[config.mk]
export PLATFORM = ihp-sg13g2
export DESIGN_NAME = piso_register
export DESIGN_NICKNAME = d
export VERILOG_FILES = /design/src/rtl/piso_register.sv
export SDC_FILE = /design/constraint.sdc
export NUM_CORES = 1
export LEC_CHECK = 0
export ABC_AREA = 1
export BUFFER_PORTS_ARGS = -buffer_cell sg13g2_buf_2
export CAP_MARGIN = 15
export CORE_AREA = 20 20 83 86
export DETAILED_ROUTE_END_ITERATION = 8
export DIE_AREA = 0 0 103 106
export PLACE_DENSITY = 0.6
export SLEW_MARGIN = 30
export SYNTH_ARGS = -nofsm -noshare
export SYNTH_HDL_FRONTEND = slang
export SYNTH_SLANG_ARGS = --single-unit
[constraint.sdc]
create_clock -name clk -period 1.8 [get_ports clk]
set_input_delay 0.18 -clock clk [delete_from_list [all_inputs] [get_ports clk]]
set_output_delay 0.18 -clock clk [all_outputs]
set_load 0.01 [all_outputs]
[src/rtl/piso_register.sv]
// piso_register: loads a parallel word and shifts it out one bit per shift_en strobe
module piso_register #(
  parameter int DataSize = 8,
  parameter int MsbFirst = 1
) (
  input  logic                clk,
  input  logic                reset,
  input  logic                load,
  input  logic [DataSize-1:0] d,
  input  logic                shift_en,
  output logic                q,
  output logic                busy,
  output logic                done
);
  localparam int CW = (DataSize > 1) ? $clog2(DataSize) : 1;
  localparam logic [CW-1:0] LAST = CW'(DataSize - 1);
  typedef enum logic [1:0] {IDLE, SHIFT, DONE} state_e;
  state_e state_q = IDLE;
  logic [DataSize-1:0] shadow_q = '0;
  logic [CW-1:0] cnt_q = '0;
  logic [CW-1:0] cnt_d;
  logic q_q = 1'b0;
  logic busy_q = 1'b0;
  logic done_q = 1'b0;
  logic first_bit, next_bit;
  // bit selection for the word being loaded and for the next counter position
  always_comb begin
    cnt_d = cnt_q + 1'b1;
    first_bit = (MsbFirst != 0) ? d[DataSize-1] : d[0];
    next_bit = shadow_q[(MsbFirst != 0) ? LAST - cnt_d : cnt_d];
  end
  // control FSM; every output is a register updated alongside the state
  always_ff @(posedge clk) begin
    if (reset) begin
      state_q <= IDLE;
      shadow_q <= '0;
      cnt_q <= '0;
      q_q <= 1'b0;
      busy_q <= 1'b0;
      done_q <= 1'b0;
    end else begin
      case (state_q)
        IDLE: begin
          done_q <= 1'b0;
          if (load) begin
            shadow_q <= d;
            cnt_q <= '0;
            q_q <= first_bit;
            busy_q <= 1'b1;
            state_q <= SHIFT;
          end
        end
        SHIFT: begin
          if (shift_en) begin
            if (cnt_q == LAST) begin
              q_q <= 1'b0;
              busy_q <= 1'b0;
              done_q <= 1'b1;
              state_q <= DONE;
            end else begin
              cnt_q <= cnt_d;
              q_q <= next_bit;
            end
          end
        end
        default: begin
          done_q <= 1'b0;
          state_q <= IDLE;
        end
      endcase
    end
  end
  assign q = q_q;
  assign busy = busy_q;
  assign done = done_q;
endmodule

==> results of run 1 <==
-- worst max-delay path by stage --
stage	end	from	cells after the start
2_1_floorplan	cnt_q[0]	cnt_q[1]	7
3_3_place_gp	shadow_q[1]	load	6
3_5_place_dp	shadow_q[0]	load	6
4_1_cts	shadow_q[0]	state_q[0]	6
5_1_grt	shadow_q[0]	state_q[0]	6
6_report	shadow_q[0]	state_q[0]	6
-- area by class of cell --
class,count,area (µm²),share of cell area
Sequential cell,15,735,0.433
Inverter,15,90.7,0.0535
Multi-Input combinational cell,64,562,0.332
Timing Repair Buffer,17,149,0.0877
Tie cell,15,109,0.0642
Clock inverter,1,5.44,0.00321
Clock buffer,5,45.4,0.0267
-- cell usage in the layout, fill, tap and decap left out, drive strengths merged --
cell type,netlist,layout
nor2b,2,2
nor3,5,5
inv,15,16
nand2b,1,1
tiehi,1,15
buf,2,22
o21ai,9,9
nand3,5,5
nor2,13,13
a21oi,14,14
a22oi,1,1
nand2,14,14
dfrbpq,15,15
-- report_power, final --
part | internal (mW) | switching, mW
Sequential | 0.480 | 0.0120
Combinational | 0.0299 | 0.0469
Clock | 0.0564 | 0.0743
Total | 0.566 | 0.133
-- per-stage QoR --
| stage | instances | instance area [µm²] | hold slack [ns] | setup slack (ns) |
|---|---|---|---|---|
| 2_1_floorplan | 111 | 1520 | 0.233 | 1.02 |
| 3_3_place_gp | 126 | 1650 | 0.282 | 0.835 |
| 3_5_place_dp | 126 | 1650 | 0.285 | 0.801 |
| 4_1_cts | 132 | 1700 | 0.173 | 0.794 |
| 5_1_grt | 132 | 1700 | 0.166 | 0.690 |
| 6_report | 132 | 1700 | 0.176 | 0.797 |
-- critical path, stage by stage (launching register included) --
cell and delay (ns):
sg13g2_dfrbpq_1 0.21, sg13g2_inv_2 0.04, sg13g2_nand3_1 0.13, sg13g2_buf_1 0.17, sg13g2_buf_1 0.16, sg13g2_o21ai_1 0.12, sg13g2_a21oi_1 0.05
-- kinds of logic (layout without fill, tap and decap cells) --
kind of cell / count (synthesis) / count (layout) / synth area share
simple gates: 40 / 40 / 0.242
compound gates: 24 / 24 / 0.155
buf+inv: 17 / 38 / 0.0806
flops: 15 / 15 / 0.518
other cells: 1 / 15 / 0.00512
-- state kept, by name, summed over array words and instances, names as in the netlist --
signal and count:
busy 1, cnt_q 3, done 1, q 1, shadow_q 7, state_q 2
-- per-layer routing --
layer,share of wire,vias to the layer above
Metal5,0,-
Metal4,0.020,0
Metal3,0.44,4
Metal2,0.54,275
Metal1,-,378
==> results, run 1 <==
- The number of iterations in the first detailed-routing pass is 4.
- Static timing analysis puts the maximum clock frequency at 997 MHz.
- The count of standard-cell rows is 16.
- The area overhead of the layout relative to synthesis is 19.6%.
- The core box area is approximately 3800 µm².
- No sink is reached through more buffers than the 2 on the longest clock path.
- Summed over all layers, the routed wires come to 2.44 mm.
- The final global-route overflow total is 0.
- Across every metal layer, demand over resource in global routing totals 0.0365.
- The required time at the endpoint of the critical path is 1.87 ns.
- The repair_antennas step left the layout with diodes totalling 0.
- The number of filler cells placed in the layout is 256.
- The end point of the most critical hold path is state_q[0].
- The pin count of the biggest net entering global routing is 9.
- The net count of the finished layout is 145.
- Measured on the finished design, the core utilization comes to 0.450.
- The total number of tap cells is 0.
- The mean area per synthesized cell is 14.6 µm².
- The max-slew violation total from the final report is 0.
- The kind of start point of the critical path is a flip-flop.
- The capture instance of the worst register-to-register path is shadow_q[0].
- The total of endpoints with negative setup slack in the final report is 0.
- The hold buffer count at CTS is 0.
- The number of endpoints with negative hold slack in the final report was 0.
- Across the run, the number of max-cap violations was 0.
- The class of the worst hold path is in2reg.
- The worst slew margin relative to its limit is 0.942.
- For this run, the number of Yosys warnings is 1.
- The routed length per instance is 18.5 µm.
- The share of synthesized area in the top cell type comes to 0.518.
- STA classifies the critical path endpoint as a flip-flop.
- The most common flop cell mapped by yosys is sg13g2_dfrbpq_1.
- IR analysis of the VDD net gives a maximum drop of around 3.2 mV.
- After the first detailed-routing iteration, the DRC count stood at 41.
- Detailed routing inserted a total of 657 vias.
- After clock tree synthesis, the clock-pin slew on the worst setup and hold paths is 0.05 ns.
- The Metal3 routed wirelength is 1.08 mm.
- The number of clock buffers added by TritonCTS is 5.
- The register-to-register setup slack is 0.80 ns.
- Synthesis handed over a netlist of 97 instances.
- Along the worst hold path, the cell count comes to 2.
- The total of cells resized after clock tree synthesis is 0.
- For the final routed database, the setup TNS stands at 0 ns.
- The data arrival time of the worst path is 1.07 ns.
- The number of global-route vias before repair was 682.
- The number of distinct library cells after synthesis is 19.
- For this run, global-route usage on Metal3 was measured as 0.0569.
- The minimum clock period after layout is 1.00 ns.
- The placer's final routability congestion estimate is approximately 0.48.
- Post-CTS timing repair inserted 0 buffers for setup.
- The number of max-fanout violations in the final report came to 0.
- The number of cells on the worst reg-to-reg path is 6.
- The initial antenna violation count is 0.
- In this run the most used layer during global routing was Metal2.
- In the routed layout, each cell is associated on average with a via count of 4.98.
- In this run the cell area of the synthesized design comes to ~1400 µm².
- The origin of the critical flop-to-flop path is state_q[0].
- Power comes to between 0.6 and 0.7 mW.
- The run finished with clean final reports.
- After detailed routing, the Metal4 layer carries between 40 and 50 µm of wire.
- The placed wire-length estimate is 2.00 mm.
- The die area is 10900 µm².
- In the synthesized netlist, the cells that appear most often are sg13g2_dfrbpq_1, sg13g2_a21oi_1, sg13g2_inv_1, sg13g2_nor2_1, sg13g2_nand2_1.
- The detailed-route DRC error count is 0.
- The clock latency at the later pin of the worst-skew pair is 0.19 ns.
- The biggest area contributor in the post-synthesis netlist is sg13g2_dfrbpq_1.
- The first-pass GRT wire length is 3.98 mm.
- Yosys attributes the largest share of cell area to sg13g2_dfrbpq_1, sg13g2_a21oi_1, sg13g2_nor2_1.
- The areal power density over the cells is ~400 nW/µm².
- The startpoint identified for the worst hold timing path is reset.
- TritonCTS built the clock tree.
- The clock net in this run drives a total of 15 sinks.
- CTS placed an instance of sg13g2_buf_2 at the clock tree root.
- The worst clock skew on the final layout is 0.00527 ns.
- The count of buffers added on input and output ports is 14.
- The largest driver fanout on the critical path is 8.
- Setup repair after global routing left no endpoint under its margin.
- The floorplan die width is 103 µm.
- The fraction of Metal4 tracks used by global routing is 0.
- The H-tree was split into 2 levels.
- The fraction of the yosys area taken by sequential cells is 0.518.
- Once detail routing completed, the nets flagged for antenna violations numbered 0.
- The number of storage elements in the synthesis netlist is 15.
- The count of pins on the block boundary is 15.
- In the global route stage, Metal2 resource usage came out at 0.0947.
- Of the available clock period, the critical path in the final layout requires 0.557.
- From bottom edge to top edge, the die measures 106 µm.
- The initial utilization of the core area, before any placement, comes to 0.376.
- The leading cell type by number of instances after synthesis is sg13g2_dfrbpq_1.
- In the final layout, the share of cells above drive strength 1 is 0.212.
- The static leakage power is 132 nW.
- The worst setup path is of the reg2reg kind.
- At the pin with the least slew margin, the transition time is 0.146 ns.
- In the final routing, the length of wire on Metal2 measures 1.31 mm.
Note: power is estimated with default switching activity, not from simulation.
==> run 2: changes to the inputs <==
- PLACE_DENSITY: 0.6 -> 0.62
- clock period: 1.8 -> 0.92 ns (I/O delays scaled with it)
==> results, run 2 (same netlist as run 1, synthesis figures left out) <==
- Among all stages on the critical path, the largest delay is contributed by sg13g2_dfrbpq_2.
- The minimum clock period after layout is 0.854 ns (-0.149 ns).
- The floorplan die width is 103 µm (unchanged).
- The Metal3 routed wirelength is 1.03 mm (-4.0%).
- The violation count after the first detailed-routing iteration is 27 (-34%).
- The data arrival time of the worst path is 0.92 ns (-0.15 ns).
- The origin of the critical flop-to-flop path is state_q[1].
- The number of filler cells placed in the layout is 242 (-5.5%).
- The part of the cycle the worst path needs was 0.928 (+0.371).
- The total vias in the final route came to 682 (+3.8%).
- The worst clock skew on the final layout is 0.0113 ns (+0.00599 ns).
- The wire length on Metal4 came to 52 µm (+8.3%).
- The library cells used most frequently in the layout, excluding fill and tap cells, are sg13g2_buf_2, sg13g2_tiehi, sg13g2_inv_1, sg13g2_a21oi_1.
- The number of antenna-violating nets in the routed design was 0 (unchanged).
- The clock latency at the later pin of the worst-skew pair is 0.19 ns (about the same).
- The initial antenna violation count is 0 (unchanged).
- The worst slew margin relative to its limit is 0.942 (about the same).
- The diode insertion count for antenna repair is 0 (unchanged).
- The required time at the endpoint of the critical path came to 0.99 ns (-0.88 ns).
- The combinational group share of total power is 0.122 (+0.012).
- The largest driver fanout on the critical path is 8 (unchanged).
- The switching power of the nets is 0.269 mW (+100%).
- Clock tree synthesis selected as its root buffer the cell sg13g2_buf_2.
- The initial standard-cell utilization of the core is 0.376 (unchanged).
- The kind of start point of the critical path is a flip-flop.
- The areal power density over the cells came to 789 nW/µm² (+91%).
- The highest clock rate is 1170 MHz (+17%).
- The final-layout worst hold slack is 0.0801 ns (-0.0963 ns).
- The path class of the tightest hold or removal check is in2reg.
- TritonCTS built the clock tree.
- The instance count along the most critical hold path is 2 (unchanged).
- The number of buffers added on ports was 14 (unchanged).
- The worst IR drop on VDD is 3.89 mV (+23%).
- The placer's final routability congestion estimate came to 0.477 (-0.21%).
- The final global-route overflow total was 0 (unchanged).
- The routed length per instance is 18.4 µm (-0.21%).
- The count of pins on the block boundary is 15 (unchanged).
- The detailed-route DRC error count is 0 (unchanged).
- The routed wire length was 2.53 mm (+3.6%).
- The critical path starts at state_q[1].
- Setup repair after global routing left no endpoint under its margin.
- The switching share of total power is 0.194 (+0.00304).
- The static leakage power is 131 nW (-0.38%).
- The slew at the pin closest to its max-slew limit is 0.146 ns (+0.000614 ns).
- The global routing usage summed across all routing layers came to 0.0371 (+0.000578).
- The clock-pin slew on the worst setup and hold paths is 0.06 ns (about the same).
- The total number of tap cells is 0 (unchanged).
- The multi-input combinational cell area is 575 µm² (+2.3%).
- The critical path goes through inv_4, nand3_1, buf_4, buf_2, o21ai_1, a21oi_1.
- In the final layout, the registers with the most flip-flops are shadow_q (7), cnt_q (3), state_q (2).
- The maximum level of the CTS H-tree is 2 (unchanged).
- The largest stage delay on the critical path came to 0.21 ns (about the same).
- The pin count of the biggest net entering global routing is 9 (unchanged).
- The max-slew violation total from the final report is 0 (unchanged).
- The worst setup path is captured at a flip-flop.
- The register-to-register setup slack came to 0.07 ns (-0.73 ns).
- The net count of the finished layout is 150 (+3.4%).
- The number of iterations in the first detailed-routing pass is 4 (unchanged).
- The number of endpoints with negative hold slack in the final report came to 0 (unchanged).
- The start point of the worst hold path is reset.
- The die area is 10900 µm² (unchanged).
- The routed length on Metal2 is 1.44 mm (+9.6%).
- The count of standard-cell rows is 16 (unchanged).
- The number of max-fanout violations in the final report came to 0 (unchanged).
- The run finished with clean final reports.
- The type of the worst setup path is reg2reg.
- The total of endpoints with negative setup slack in the final report is 0 (unchanged).
- The number of buffers added by the clock tree synthesis step came to 5 (unchanged).
- The most frequent standard cell in the layout excluding fill and tap cells is sg13g2_buf_2.
- The end point of the most critical hold path is state_q[0].
- The post-detailed-route via-to-cell ratio is 4.98 (about the same).
- The share of final-layout standard cells stronger than drive strength 1 is 0.277 (+0.0653).
- The count of clock tree sinks is 15 (unchanged).
- The number of global-route vias before repair was 699 (+2.5%).
- The setup TNS is 0 ns (unchanged).
- More flip-flops sit in one register than any other, and that register is shadow_q.
- The setup fix buffers added after clock tree synthesis is 0 (unchanged).
- The max capacitance violation total is 0 (unchanged).
- The area growth from synthesis to layout is 24.3%.
- The sequential power share came to 0.692 (-0.011).
- In this run the critical register-to-register path is captured at shadow_q[0].
- The vertical extent of the die is 106 µm (unchanged).
- The buffer depth of the longest clock path was 2 (unchanged).
- The total area of sequential cells came to 742 µm² (+0.99%).
- The number of flip-flops in the largest register is 7 (unchanged).
- The logic depth of the worst register-to-register path is 6 (unchanged).
- The internal power of the cells came to 1.12 mW (+98%).
- The first-pass GRT wire length is 4.23 mm (+6.3%).
- The placed wire-length estimate is 2.10 mm (+4.8%).
- The portion of total power attributed to the clock network is 0.186 (about the same).
- The core box area is 3770 µm² (unchanged).
-- run 2: cell count changes in the layout (fill, tap and decap cells not counted), moves of 2 or more --
cell / delta
sg13g2_buf_1: +2
sg13g2_buf_2: +2
sg13g2_dfrbpq_2: +4
sg13g2_dfrbpq_1: -4
-- run 2: what timing repair did --
item | CTS | global route
gates resized for setup | 0 | 8
hold buffers | 0 | 0
endpoints found under the setup margin | 0 | 6
-- run 2: final cells by class --
type | count | share of cell area
tie cells | 15 | 0.0617
clock inverters | 1 | 0.00309
inverters | 15 | 0.0514
clock buffers | 5 | 0.0257
flip-flops and latches | 15 | 0.421
multi-input cells | 64 | 0.326
repair buffers | 22 | 0.111
-- run 2: per-layer routing --
layer / GRT usage / vias to the layer above / share of wire
Metal1: - / 391 / -
Metal2: 0.101 / 277 / 0.57
Metal3: 0.0546 / 14 / 0.41
Metal4: 0 / 0 / 0.021
Metal5: 0 / - / 0
-- run 2: worst max-delay path: cells and delay by family, from the launching register on --
| family | cells | cell delay (ns) |
|---|---|---|
| AOI/OAI and AO/OA | 2 | 0.14 |
| buffers and inverters | 3 | 0.26 |
| DFF | 1 | 0.21 |
| and+or+nand+nor | 1 | 0.11 |
-- run 2: how the worst max path moves through the flow --
stage | slack [ns] | endpoint | depth (start not counted)
floorplan | 0.14 | cnt_q[0] | 7
global placement | 0.08 | cnt_q[1] | 7
detailed placement | 0.03 | cnt_q[0] | 7
CTS | 0.02 | cnt_q[0] | 7
global route | 0.003 | q | 8
finish | 0.07 | shadow_q[0] | 6
-- run 2: power by group through the flow --
| stage | clock network, mW | logic (mW) | registers (mW) |
|---|---|---|---|
| detailed placement | 0 | 0.165 | 0.970 |
| global route | 0.295 | 0.195 | 0.965 |
| floorplan | 0 | 0.104 | 0.969 |
| CTS | 0.267 | 0.166 | 0.958 |
| finish | 0.259 | 0.170 | 0.962 |
| global placement | 0 | 0.161 | 0.970 |
-- run 2: through the flow --
stage	power, mW	instance area (µm²)	setup WS, ns	instances	utilization
2_1_floorplan	1.07	1520	0.138	111	-
4_1_cts	1.39	1740	0.0220	137	0.462
5_1_grt	1.45	1760	0.00280	137	0.467
3_3_place_gp	1.13	1690	0.0818	131	0.448
3_5_place_dp	1.14	1690	0.0350	131	0.448
6_report	1.39	1760	0.0659	137	0.467
==> run 3: changes to the inputs <==
- CAP_MARGIN: 15 -> 10
- CTS_BUF_LIST: default -> sg13g2_buf_4
- PLACE_DENSITY: 0.62 -> 0.59
==> results, run 3 (same netlist as run 1, synthesis figures left out) <==
- The first-pass GRT wire length is 4.27 mm (+0.85%).
- The count of standard-cell rows is 16 (unchanged).
- The clock-pin slew on the worst setup and hold paths came to 0.04 ns (-0.02 ns).
- The max capacitance violation total is 0 (unchanged).
- The vertical extent of the die is 106 µm (unchanged).
- The worst slew margin relative to its limit is 0.933 (-0.00818).
- The data arrival time of the worst path is 0.93 ns (about the same).
- The initial antenna violation count is 0 (unchanged).
- The total vias in the final route is 705 (+3.4%).
- The number of endpoints with negative hold slack in the final report was 0 (unchanged).
- The routed length per instance came to 18.5 µm (+0.53%).
- The post-layout instance count excluding filler cells is 138 (+0.73%).
- The final global-route overflow total was 0 (unchanged).
- The number of iterations in the first detailed-routing pass is 4 (unchanged).
- The share of final-layout standard cells stronger than drive strength 1 is 0.254 (-0.0237).
- The class of the worst hold path is in2reg.
- The global routing usage summed across all routing layers is 0.0372 (+0.0000963).
- The clock latency at the later pin of the worst-skew pair was 0.18 ns (about the same).
- The initial standard-cell utilization of the core was 0.376 (unchanged).
- The most used routing layer in global routing is Metal2.
- The max-slew violation total from the final report is 0 (unchanged).
- The number of buffers added on ports is 14 (unchanged).
- The endpoint class of the critical path is a flip-flop.
- The maximum level of the CTS H-tree is 2 (unchanged).
- The total of endpoints with negative setup slack in the final report is 0 (unchanged).
- The slowest cell on the critical path is sg13g2_dfrbpq_2.
- The largest driver fanout on the critical path came to 4 (-4).
- The placed wire-length estimate is 2.03 mm (-3.4%).
- The static leakage power is 128 nW (-2.4%).
- The core box area is 3770 µm² (unchanged).
- The required time at the endpoint of the critical path is 0.98 ns (about the same).
- The net count of the finished layout is 151 (+0.67%).
- The worst-case setup margin in the final layout was 0.0554 ns (-0.0105 ns).
- The areal power density over the cells came to 833 nW/µm² (+5.6%).
- The placer's final routability congestion estimate was 0.488 (+2.2%).
- The setup TNS came to 0 ns (unchanged).
- The total number of tap cells was 0 (unchanged).
- The highest clock rate is 1160 MHz (-1.2%).
- The routed wire length is 2.56 mm (+1.3%).
- The buffer depth of the longest clock path is 2 (unchanged).
- The detailed-route DRC error count is 0 (unchanged).
- The number of buffers added by the clock tree synthesis step is 5 (unchanged).
- The post-detailed-route via-to-cell ratio is 5.11 (+2.6%).
- The number of flip-flops in the largest register was 7 (unchanged).
- The count of clock tree sinks is 15 (unchanged).
- Traced cell by cell, the critical path runs through inv_2, nand3_1, buf_4, buf_1, a22oi_1, a21oi_2.
- The fraction of Metal4 tracks used by global routing is 0 (unchanged).
- The worst IR drop on VDD is 4.70 mV (+21%).
- The largest stage delay on the critical path was 0.20 ns (about the same).
- The run finished with clean final reports.
- The number of global-route vias before repair is 756 (+8.2%).
- The number of antenna-violating nets in the routed design is 0 (unchanged).
- The critical path is of the reg2reg type.
- From synthesis to final layout, the design area changed by 26.5%.
- The final-layout worst hold slack is 0.0882 ns (+0.00809 ns).
- The overall power after layout came to 1.49 mW (+7.4%).
- The die area came to 10900 µm² (unchanged).
- The count of pins on the block boundary was 15 (unchanged).
- The largest register by flop count is shadow_q.
- In the final layout, the registers with the most flip-flops are shadow_q (7), cnt_q (3), state_q (2).
- The Metal3 usage is 0.0612 (+0.00658).
- The number of placed instances with taps included came to 129 (-1.5%).
- The violation count after the first detailed-routing iteration is 36 (+33%).
- The diode insertion count for antenna repair is 0 (unchanged).
- The clock tree from TritonCTS is built.
- The cell at the root of the clock tree is sg13g2_buf_4.
- The part of the cycle the worst path needs came to 0.940 (+0.0114).
- The top cell types in the final layout, fill and taps aside, are sg13g2_tiehi, sg13g2_buf_2, sg13g2_inv_1, sg13g2_a21oi_1.
- Setup repair after global routing could not meet its margin everywhere.
- The floorplan die width is 103 µm (unchanged).
- The worst clock skew on the final layout is 0.00351 ns (-0.00775 ns).
- The minimum setup slack after placement is 0.0367 ns (+0.00178 ns).
- STA classifies the critical path startpoint as a flip-flop.
- The Metal2 capacity usage during global routing is 0.0920 (-0.00874).
- The slew at the pin closest to its max-slew limit was 0.167 ns (+0.0205 ns).
- The pin count of the biggest net entering global routing is 9 (unchanged).
- The minimum clock period after layout came to 0.865 ns (+0.0105 ns).
- The number of max-fanout violations in the final report was 0 (unchanged).
==> run 3: cell types whose count changed in the layout (fill, tap and decap cells not counted), sizes merged <==
cell and change:
buf +1
==> run 3: worst paths after layout <==
kind                                     to  slack (ns)         from  depth (start not counted)
worst min register to register  shadow_q[3]        0.29  shadow_q[3]                          2
worst max register to register            q        0.06   state_q[0]                          6
worst max-delay path                      q        0.06   state_q[0]                          6
worst min-delay path             state_q[0]        0.09        reset                          2
==> run 3: cell type report <==
cell class	instances	area (µm²)
Tie cell	15	109
Sequential cell	15	740
Clock inverter	1	5.44
Clock buffer	5	72.6
Timing Repair Buffer	23	209
Multi-Input combinational cell	64	568
Fill cell	241	1980
Inverter	15	90.7
==> run 3: repair_timing <==
action / in CTS / in global routing
resized for setup: 0 / 6
hold buffers: 0 / 0
setup buffers: 0 / 3
setup endpoints to repair: 0 / 9
==> run 3: layer usage <==
| layer | wire length (µm) | up-vias |
|---|---|---|
| Metal5 | 0 | - |
| Metal4 | 55 | 0 |
| Metal3 | 1140 | 8 |
| Metal2 | 1370 | 304 |
| Metal1 | - | 393 |
==> run 3: worst max-delay path, delay by kind of cell, from the launching register on <==
family	cells	cell delay (ns)
and+or+nand+nor	1	0.13
AOI/OAI and AO/OA	2	0.18
DFF	1	0.20
buffers and inverters	3	0.24
==> run 3: metrics by stage <==
step | util | instance area, µm²
floorplan | - | 1520
global placement | 0.444 | 1680
detailed placement | 0.444 | 1680
CTS | 0.465 | 1750
global route | 0.475 | 1790
finish | 0.475 | 1790
==> run 3: where the power goes <==
group | switching, mW | internal [mW]
Sequential | 0.0215 | 0.945
Clock | 0.156 | 0.202
Combinational | 0.0989 | 0.0707
